### src/rtl/fetch_queue_if.sv
`default_nettype none
// ============================================================================
//  Module      : fetch_queue_if
//  Description : Instruction-memory, redirect and decode-side signal bundle
//                of the fetch queue.
//  Revision    : 1.0
// ============================================================================
interface fetch_queue_if #(
    parameter int DATA_SIZE = 32,
    parameter int MEM_SIZE  = 8
);
    logic                 imem_req;
    logic [MEM_SIZE-1:0]  imem_addr;
    logic                 imem_ack;
    logic [DATA_SIZE-1:0] imem_rdata;
    logic                 redirect;
    logic [MEM_SIZE-1:0]  redirect_pc;
    logic                 instr_valid;
    logic                 instr_ready;
    logic [DATA_SIZE-1:0] instr;
    logic [MEM_SIZE-1:0]  instr_pc;

    modport master (
        output imem_req, imem_addr,
        input  imem_ack, imem_rdata,
        input  redirect, redirect_pc,
        output instr_valid, instr, instr_pc,
        input  instr_ready
    );

    modport slave (
        input  imem_req, imem_addr,
        output imem_ack, imem_rdata,
        output redirect, redirect_pc,
        input  instr_valid, instr, instr_pc,
        output instr_ready
    );
endinterface
`default_nettype wire

### src/rtl/fetch_queue.sv
`default_nettype none
// ============================================================================
//  Module      : fetch_queue
//  Description : Single-outstanding instruction fetcher feeding a prefetch
//                FIFO, with redirect flush and in-flight discard.
//                Optional stall counter enabled by FETCH_STALL_CNT_EN.
//  Revision    : 1.0
// ============================================================================
module fetch_queue #(
    parameter int DATA_SIZE  = 32,
    parameter int MEM_SIZE   = 8,
    parameter int FIFO_DEPTH = 4
) (
    input  logic          core_clk,
    input  logic          resetn,
    fetch_queue_if.master bus
`ifdef FETCH_STALL_CNT_EN
    ,
    output logic [15:0]   stall_cnt
`endif
);

    localparam int PTR_W = $clog2(FIFO_DEPTH);
    localparam int CNT_W = PTR_W + 1;
    localparam logic [CNT_W-1:0] c_full_count = CNT_W'(FIFO_DEPTH);

    typedef enum logic [1:0] {
        ST_IDLE    = 2'd0,
        ST_WAIT    = 2'd1,
        ST_DISCARD = 2'd2
    } state_t;

    state_t              r_state;
    state_t              w_state_nxt;
    logic [MEM_SIZE-1:0] r_pc;
    logic [MEM_SIZE-1:0] w_pc_nxt;
    logic [MEM_SIZE-1:0] r_req_addr;
    logic [MEM_SIZE-1:0] w_req_addr_nxt;

    logic                w_push;
    logic                w_pop;
    logic                w_flush;
    logic                w_valid;

    logic [DATA_SIZE-1:0] r_data_mem [FIFO_DEPTH];
    logic [MEM_SIZE-1:0]  r_pc_mem   [FIFO_DEPTH];
    logic [PTR_W-1:0]     r_rd_ptr;
    logic [PTR_W-1:0]     r_wr_ptr;
    logic [CNT_W-1:0]     r_count;

    // ------------------------------------------------------------------
    // Fetch FSM: state register
    // ------------------------------------------------------------------
    always_ff @(posedge core_clk) begin
        if (!resetn) begin
            r_state    <= ST_IDLE;
            r_pc       <= '0;
            r_req_addr <= '0;
        end else begin
            r_state    <= w_state_nxt;
            r_pc       <= w_pc_nxt;
            r_req_addr <= w_req_addr_nxt;
        end
    end

    // ------------------------------------------------------------------
    // Fetch FSM: next state. r_req_addr keeps the in-flight address so
    // that r_pc may already move to a redirect target during DISCARD.
    // ------------------------------------------------------------------
    always_comb begin
        w_state_nxt    = r_state;
        w_pc_nxt       = r_pc;
        w_req_addr_nxt = r_req_addr;
        w_push         = 1'b0;
        w_flush        = bus.redirect;

        case (r_state)
            ST_IDLE: begin
                if (bus.redirect) begin
                    w_pc_nxt = bus.redirect_pc;
                end else if (r_count < c_full_count) begin
                    w_state_nxt    = ST_WAIT;
                    w_req_addr_nxt = r_pc;
                end
            end

            ST_WAIT: begin
                if (bus.imem_ack) begin
                    w_state_nxt = ST_IDLE;
                    if (bus.redirect) begin
                        w_pc_nxt = bus.redirect_pc;
                    end else begin
                        w_push   = 1'b1;
                        w_pc_nxt = r_pc + MEM_SIZE'(1);
                    end
                end else if (bus.redirect) begin
                    w_state_nxt = ST_DISCARD;
                    w_pc_nxt    = bus.redirect_pc;
                end
            end

            ST_DISCARD: begin
                if (bus.redirect) begin
                    w_pc_nxt = bus.redirect_pc;
                end
                if (bus.imem_ack) begin
                    w_state_nxt = ST_IDLE;
                end
            end

            default: begin
                w_state_nxt = ST_IDLE;
            end
        endcase
    end

    assign bus.imem_req  = (r_state != ST_IDLE);
    assign bus.imem_addr = bus.imem_req ? r_req_addr : '0;

    // ------------------------------------------------------------------
    // Prefetch FIFO
    // ------------------------------------------------------------------
    assign w_valid = (r_count != '0);
    assign w_pop   = w_valid & bus.instr_ready & ~bus.redirect;

    always_ff @(posedge core_clk) begin
        if (!resetn) begin
            r_rd_ptr <= '0;
            r_wr_ptr <= '0;
            r_count  <= '0;
        end else if (w_flush) begin
            r_rd_ptr <= '0;
            r_wr_ptr <= '0;
            r_count  <= '0;
        end else begin
            if (w_push) begin
                r_wr_ptr <= r_wr_ptr + PTR_W'(1);
            end
            if (w_pop) begin
                r_rd_ptr <= r_rd_ptr + PTR_W'(1);
            end
            case ({w_push, w_pop})
                2'b10:   r_count <= r_count + CNT_W'(1);
                2'b01:   r_count <= r_count - CNT_W'(1);
                default: r_count <= r_count;
            endcase
        end
    end

    // Storage needs no reset: the head is masked to zero while empty.
    always_ff @(posedge core_clk) begin
        if (w_push) begin
            r_data_mem[r_wr_ptr] <= bus.imem_rdata;
            r_pc_mem[r_wr_ptr]   <= r_pc;
        end
    end

    assign bus.instr_valid = w_valid;
    assign bus.instr       = w_valid ? r_data_mem[r_rd_ptr] : '0;
    assign bus.instr_pc    = w_valid ? r_pc_mem[r_rd_ptr]   : '0;

`ifdef FETCH_STALL_CNT_EN
    // ------------------------------------------------------------------
    // Decode-starvation counter, saturating
    // ------------------------------------------------------------------
    logic [15:0] r_stall_cnt;

    always_ff @(posedge core_clk) begin
        if (!resetn) begin
            r_stall_cnt <= '0;
        end else if (!w_valid && bus.instr_ready && (r_stall_cnt != 16'hFFFF)) begin
            r_stall_cnt <= r_stall_cnt + 16'd1;
        end
    end

    assign stall_cnt = r_stall_cnt;
`endif

endmodule
`default_nettype wire

### src/flat_wrapper.sv
// flat-port wrapper written by rule: the top's interface ports become plain ports
module fetch_queue_flat 
#(
    parameter int DATA_SIZE  = 32,
    parameter int MEM_SIZE   = 8,
    parameter int FIFO_DEPTH = 4
)
  (core_clk, resetn, bus_imem_req, bus_imem_addr, bus_imem_ack, bus_imem_rdata, bus_redirect, bus_redirect_pc, bus_instr_valid, bus_instr, bus_instr_pc, bus_instr_ready);
  fetch_queue_if #(.DATA_SIZE(DATA_SIZE), .MEM_SIZE(MEM_SIZE)) bus_i ();
  input  logic core_clk;
  input  logic resetn;
  output wire logic [$bits(bus_i.imem_req)-1:0] bus_imem_req;
  output wire logic [$bits(bus_i.imem_addr)-1:0] bus_imem_addr;
  input wire logic [$bits(bus_i.imem_ack)-1:0] bus_imem_ack;
  input wire logic [$bits(bus_i.imem_rdata)-1:0] bus_imem_rdata;
  input wire logic [$bits(bus_i.redirect)-1:0] bus_redirect;
  input wire logic [$bits(bus_i.redirect_pc)-1:0] bus_redirect_pc;
  output wire logic [$bits(bus_i.instr_valid)-1:0] bus_instr_valid;
  output wire logic [$bits(bus_i.instr)-1:0] bus_instr;
  output wire logic [$bits(bus_i.instr_pc)-1:0] bus_instr_pc;
  input wire logic [$bits(bus_i.instr_ready)-1:0] bus_instr_ready;
  assign bus_imem_req = bus_i.imem_req;
  assign bus_imem_addr = bus_i.imem_addr;
  assign bus_i.imem_ack = bus_imem_ack;
  assign bus_i.imem_rdata = bus_imem_rdata;
  assign bus_i.redirect = bus_redirect;
  assign bus_i.redirect_pc = bus_redirect_pc;
  assign bus_instr_valid = bus_i.instr_valid;
  assign bus_instr = bus_i.instr;
  assign bus_instr_pc = bus_i.instr_pc;
  assign bus_i.instr_ready = bus_instr_ready;
  fetch_queue #(.DATA_SIZE(DATA_SIZE), .MEM_SIZE(MEM_SIZE), .FIFO_DEPTH(FIFO_DEPTH)) u_core (.core_clk(core_clk), .resetn(resetn), .bus(bus_i));
endmodule
### config.mk
export PLATFORM = asap7
export DESIGN_NAME = fetch_queue_flat
export DESIGN_NICKNAME = d
export VERILOG_FILES = /design/src/rtl/fetch_queue_if.sv /design/src/rtl/fetch_queue.sv /design/src/flat_wrapper.sv
export SDC_FILE = /design/constraint.sdc
export NUM_CORES = 1
export LEC_CHECK = 0
export ABC_AREA = 1
export BUFFER_PORTS_ARGS = -buffer_cell BUFx4_ASAP7_75t_R
export CAP_MARGIN = 40
export CELL_PAD_IN_SITES_DETAIL_PLACEMENT = 0
export CELL_PAD_IN_SITES_GLOBAL_PLACEMENT = 2
export CORE_MARGIN = 1
export CORE_UTILIZATION = 36
export CORNER = TC
export DETAILED_ROUTE_END_ITERATION = 6
export PLACE_DENSITY = 0.84
export SLEW_MARGIN = 20
export SYNTH_ARGS = -nofsm -noshare
export SYNTH_HDL_FRONTEND = slang
export SYNTH_SLANG_ARGS = --single-unit
### constraint.sdc
# times in ps, capacitances in fF
create_clock -name core_clk -period 285 [get_ports core_clk]
set_input_delay 28.5 -clock core_clk [delete_from_list [all_inputs] [get_ports core_clk]]
set_output_delay 28.5 -clock core_clk [all_outputs]
set_load 2 [all_outputs]
==> results.yml, run 1 <==
timing:
  period_needed_ps: 330
  setup_viol: 40
  setup_ws_ps: -44.5
  max_slew_margin: 0.677
  post-route-period-util: 1.16
  tightest_slew_ps: 103
  maxSlewViolCount: 0
  tns_ps: -1648
  clock_skew_ps: 6.46
  rsz0062_at_grt: "true"
  max_freq_mhz: 3030
  hold_violations: 0
floorplan:
  core_area_um2: 342
  die_x_um: 20.7
  ios: 95
  dieArea_um2: 428
  rows: 68
  die_h_um: 20.7
  start_util: 0.368
global_routing:
  grt_max_degree: 51
  grt_use_m4: 0.0200
  use_m3: 0.140
  m2_usage: 0.191
  grt_pass1_vias: 8070
  grt_overflow_total: 0
  grt_pass1_wl_um: 4150
  grt.total_usage: 0.0751
  grt.busiest_layer: "M2"
critical_path:
  cpMostUsedCell: "AO21x1"
  r2r_cells: 8
  start_kind: "flip-flop"
  crit_fanout: 20
  required_ps: 257
  crit_family: "buffers and inverters"
  reg2reg_setup_slack_ps: 12
  worst-path-buf-inv: 3
  end_kind: "output pin"
  path_class: "reg -> out"
  arrival_ps: 301
  cp_slowest_stage_delay_ps: 69
  regToRegStartpoint: "u_core.r_state[0]"
  r2r-end: "u_core.r_data_mem[1][10]"
  critPathSlowestCell: "DFFHQNx2"
  cp_cell_sequence: "BUFx6f -> BUFx12f -> AO21x1 -> AO21x1 -> AOI21x1 -> BUFx4f"
layout:
  syn_to_final_growth_pct: 21.7
  mostFrequentLayoutCells: "AO21x1, NOR2x1, DFFHQNx1, BUFx2, AO21x2"
  antenna_cells: 0
  layout_commonest_cell: "AO21x1"
  drive_gt1_frac: 0.332
  final_net_count: 1169
  final_util: 0.448
synth:
  syn-num-nets: 988
  synth_warnings: 1
  synth.avg_cell_area_um2: 0.133
  async_flop_share: 0
  synth_seq_cells: 187
  synthFlopType: "DFFHQNx1"
  synth_top_area_frac: 0.433
  synthTopCellsByArea: "DFFHQNx1, AO21x1, NOR2x1, AO21x2, AOI21x1"
  synth_cells: 943
  yosys.area.top_type: "DFFHQNx1"
  ys_types: 30
  seq_area_frac_synth: 0.433
  synth.cell_area_um2: 126
place:
  port_buffers: 94
  dp_hpwl_um: 1550
  gp_congestion: 0.523
clock_network:
  cts_buffer_depth: 2
  cts_num_sinks: 187
  htreeDepth: 4
  cts_made_buffers: 17
  clock-root-buffer: "BUFx4"
  clkTransAtPathRegs_ps: 19
  cts_tree: "done"
  clk_latency_ps: 87
outcome:
  status: "finished, violations left"
  failed_checks: "negative setup slack"
route:
  totalWireLength_um: 2650
  drt-vias-per-instance: 6.77
  drt_iter0_drc: 210
  drtAntennaViolNets: 0
  drc_errors: 0
  wl_per_cell_um: 2.08
  routed-via-count: 8616
  dr.pass1.iters: 4
pwr:
  ir_drop_uv: 5720
  total_power_w: 0.00210
  power.static_leakage_nw: 157
  pwr_density_cell_nw_per_um2: 13700
hold_path:
  hold_path_class: "in -> reg"
  min_path_cells: 5
  hold_start: "bus_redirect_pc[7]"
  worst_hold_path.endpoint: "u_core.r_pc[7]"
run:
  maxCapViolations: 0
cells by family (layout without fill, tap and decap cells):
logic type / Yosys count / after routing / share of synthesized area
flip-flops: 187 / 187 / 0.433
XOR/XNOR: 2 / 2 / 0.00255
buffers and inverters: 97 / 291 / 0.0705
AO/OA/AOI/OAI: 421 / 421 / 0.321
AND/OR/NAND/NOR: 236 / 236 / 0.173
worst reg2reg max path: cells and delay by family, from the launching register on:
kind	cells	stage delay (ps)
AND/OR/NAND/NOR	4	113
buffers and inverters	3	73
flip-flops	1	54
AO/OA/AOI/OAI	1	25
what timing repair did:
action	4_1_cts	5_1_grt
hold buffers	80	1
hold endpoints to repair	141	1
cloned	9	2
setup buffers	6	5
pin swaps	42	10
endpoints found under the setup margin	48	52
resized for setup	88	6
report_power, final:
part / switching, W / leakage [nW] / internal (W) / total, W
Sequential: 0.0000549 / 40.8 / 0.000913 / 0.000968
Combinational: 0.000149 / 107 / 0.000237 / 0.000386
Clock: 0.000303 / 9.67 / 0.000444 / 0.000747
final cells by class:
cell class / count / area, um2
timing repair inverter: 1 / 0.0583
clock buffer: 26 / 5.83
multi-input combinational: 659 / 62.6
inverter: 30 / 1.50
clock inverter: 6 / 0.642
sequential: 187 / 54.6
tap: 136 / 3.97
fill: 1742 / 189
timing repair buffer: 228 / 24.0
worst max path at each step:
stage                                  from                      end  slack, ps  depth (start not counted)
after CTS                         flip-flop          bus_instr_pc[7]        -49                          6
after global placement            flip-flop          bus_instr_pc[7]         22                          5
after floorplan           u_core.r_state[0]    u_core.r_pc_mem[2][4]         11                          8
after detailed placement  u_core.r_state[1]  u_core.r_data_mem[0][4]         22                          7
after global routing              flip-flop          bus_instr_pc[0]        -59                          6
final                             flip-flop          bus_instr_pc[0]        -45                          6
cell usage after synthesis (2+ instances only):
library cell	number
AO21x1	258
AOI21x1	59
AND2x2	7
OAI21x1	11
OR2x2	3
NAND2x2	2
INVx2	2
BUFx12f	8
AO21x2	80
INVx1	27
BUFx2	40
BUFx4f	4
NAND2x1	20
NOR3x1	3
OA21x2	9
XOR2x2	2
BUFx6f	12
DFFHQNx1	187
AND3x1	5
NOR2x1	186
NAND3x1	5
BUFx3	3
NOR2x2	3
registers in the layout, indices dropped and copies added (netlist names), named ones only:
signal,cells
u_core.r_data_mem,128
u_core.r_pc_mem,32
u_core.r_pc,8
u_core.r_req_addr,8
u_core.r_count,3
u_core.r_rd_ptr,2
u_core.r_state,2
u_core.r_wr_ptr,2
metrics by stage:
stage | std cells | hold slack (ps) | area (um2) | setup slack, ps
after detailed placement | 1139 | 59.3 | 136 | 21.6
after global routing | 1273 | 2.31 | 153 | -59.0
after CTS | 1265 | 0.275 | 152 | -48.5
after global placement | 1139 | 59.7 | 136 | 22.0
final | 1273 | 6.23 | 153 | -44.5
after floorplan | 943 | 29.4 | 126 | 10.5
metal layers:
layer	wire (um)	part of all wire	up-vias
M3	1200	0.45	309
M7	0	0	-
M4	167	0.063	56
M1	-	-	3545
M5	56	0.021	0
M6	0	0	0
M2	1220	0.46	4706
Note: power is estimated with default switching activity, not from simulation.
==> run 2, diff against run 1 <==
==> constraint.sdc (replaced) <==
# times in ps, capacitances in fF
create_clock -name core_clk -period 285 [get_ports core_clk]
set_input_delay 42.75 -clock core_clk [delete_from_list [all_inputs] [get_ports core_clk]]
set_output_delay 42.75 -clock core_clk [all_outputs]
set_load 2 [all_outputs]
==> run 2 against run 1 <==
Net effect:
- the flow still finishes with violations (negative setup slack)
- worst hold slack worse by 2.1 ps
- via count down 1.6%
- wire length rose by 1.5%
- sequential cell count is the same
- first-iteration DRC count increased by 0.95%
- power shrank 1.7%
- sequential share of layout area up 0.24 points
- setup slack got worse by 20 ps
- cell count fell by 2.6%
- core utilization shrank 0.32 points
- clock-buffer cell count decreased by 2
- die area unchanged
- critical endpoint is now bus_instr_pc[5]
==> results.yml, run 2 (same netlist as run 1, synthesis figures left out) <==
layout:
  biggestRegsByFlops: "u_core.r_data_mem x128, u_core.r_pc_mem x32"
  layout.filler_cells: 1679
  largest_register_ffs: 128
  stdcell_area_um2: 152
  mostFrequentLayoutCells: "AO21x1, DFFHQNx1, NOR2x1, AO21x2, AOI21x1"
  final_net_count: 1136
  layout_commonest_cell: "AO21x1"
  final_util: 0.445
  drive_gt1_frac: 0.312
  top_register: "u_core.r_data_mem"
  syn_to_final_growth_pct: 20.8
  antenna_cells: 0
clock_network:
  clock-root-buffer: "BUFx4"
  htreeDepth: 4
  clk_latency_ps: 87
  cts_tree: "done"
  cts_made_buffers: 17
  clkTransAtPathRegs_ps: 19
  cts_num_sinks: 187
  cts_buffer_depth: 2
timing:
  post-route-period-util: 1.23
  setup_ws_ps: -64.5
  rsz0062_at_grt: "true"
  period_needed_ps: 349
  fin_hold_ws_ps: 4.15
  max_freq_mhz: 2860
  clock_skew_ps: 6.50
  maxSlewViolCount: 0
  max_slew_margin: 0.764
  hold_violations: 0
  setup_viol: 40
  tns_ps: -2369
  tightest_slew_ps: 75.6
hold_path:
  hold_path_class: "in -> reg"
floorplan:
  die_h_um: 20.7
  rows: 68
  ios: 95
  core_area_um2: 342
  start_util: 0.368
  dieArea_um2: 428
  die_x_um: 20.7
route:
  totalWireLength_um: 2690
  wl_per_cell_um: 2.17
  drc_errors: 0
  dr.pass1.iters: 3
  drt_iter0_drc: 212
  routed-via-count: 8476
  drt-vias-per-instance: 6.84
  drtAntennaViolNets: 0
place:
  gp_congestion: 0.508
  dp_slack_ps: 17.1
  dpl_cell_area_um2: 136
  dp_hpwl_um: 1550
  port_buffers: 94
critical_path:
  arrival_ps: 307
  reg2reg_setup_slack_ps: 2
  start_kind: "flip-flop"
  r2r-end: "u_core.r_data_mem[2][2]"
  required_ps: 242
  critPathCapture: "bus_instr_pc[5]"
  path_class: "reg -> out"
  end_kind: "output pin"
  crit_fanout: 19
  r2r_cells: 10
  regToRegStartpoint: "u_core.r_state[0]"
pwr:
  p_switching_w: 0.000502
  ir_drop_uv: 4110
  pwr-share-comb: 0.182
  pwr_density_cell_nw_per_um2: 13600
  p_int_w: 0.00156
  seqPwrFrac: 0.469
  p_clk_frac: 0.349
  power.share.switching: 0.243
  power.static_leakage_nw: 160
global_routing:
  grt_pass1_wl_um: 3830
  grt_max_degree: 81
  grt.total_usage: 0.0688
  grt_overflow_total: 0
  grt_pass1_vias: 7836
run:
  maxCapViolations: 0
outcome:
  status: "finished, violations left"
  failed_checks: "negative setup slack"
[run 2: changes by cell type in the layout (fill, tap and decap cells not counted), moves of 3 or more]
cell    previous run  this run
BUFx2             82        44
INVx5              1         4
INVx3              2         5
BUFx6f            18        12
INVx6              4         0
[run 2: repair_timing]
| item | in CTS | in global routing |
|---|---|---|
| pin swaps | 0 | 42 |
| endpoints found under the setup margin | 48 | 72 |
| hold endpoints to repair | 137 | 6 |
| hold buffers | 37 | 5 |
| cloned | 1 | 13 |
| setup buffers | 6 | 8 |
| gates resized for setup | 13 | 80 |
[run 2: how the worst min path moves through the flow]
stage                        from  depth (start not counted)            endpoint  slack [ps]
2_1_floorplan              resetn                          2      u_core.r_pc[1]          44
3_3_place_gp   u_core.r_rd_ptr[1]                          1  u_core.r_rd_ptr[1]          62
3_5_place_dp   u_core.r_rd_ptr[1]                          1  u_core.r_rd_ptr[1]          62
4_1_cts        bus_redirect_pc[7]                          4      u_core.r_pc[7]         0.2
5_1_grt                    resetn                          3   u_core.r_state[0]        0.03
6_report                   resetn                          4      u_core.r_pc[1]           4
[run 2: metal layers]
layer	GRT usage	share of wire	routed length [um]
M7	0	0	0
M3	0.132	0.48	1280
M4	0.0188	0.061	165
M6	0	0	0
M5	0.0176	0.022	58
M2	0.167	0.44	1180
[run 2: power by group through the flow]
| stage | logic (W) | clock network (W) | registers [W] |
|---|---|---|---|
| 2_1_floorplan | 0.000308 | 0 | 0.000994 |
| 3_3_place_gp | 0.000357 | 0 | 0.000997 |
| 3_5_place_dp | 0.000359 | 0 | 0.000997 |
| 4_1_cts | 0.000376 | 0.000730 | 0.000969 |
| 5_1_grt | 0.000394 | 0.000753 | 0.000972 |
| 6_report | 0.000376 | 0.000722 | 0.000969 |
[run 2: critical path: stages, from the launching register on]
cell,delay (ps)
DFFHQNx2,67
BUFx6f,27
BUFx12f,19
BUFx8,32
AO21x1,27
AOI21x1,12
BUFx4,28
[run 2: stage by stage]
step / power [W] / cells
floorplan: 0.00130 / 943
global placement: 0.00135 / 1138
detailed placement: 0.00136 / 1138
CTS: 0.00207 / 1214
global route: 0.00212 / 1240
finish: 0.00207 / 1240
[run 2: layout make-up]
type	instances	area, um2	area share
Clock inverter	8	0.948	0.00623
Tap cell	136	3.97	0.0261
Sequential cell	187	54.5	0.359
Multi-Input combinational cell	659	62.8	0.413
Timing Repair inverter	1	0.0729	0.000479
Inverter	30	1.52	0.00997
Clock buffer	24	5.47	0.0360
Timing Repair Buffer	195	22.8	0.150
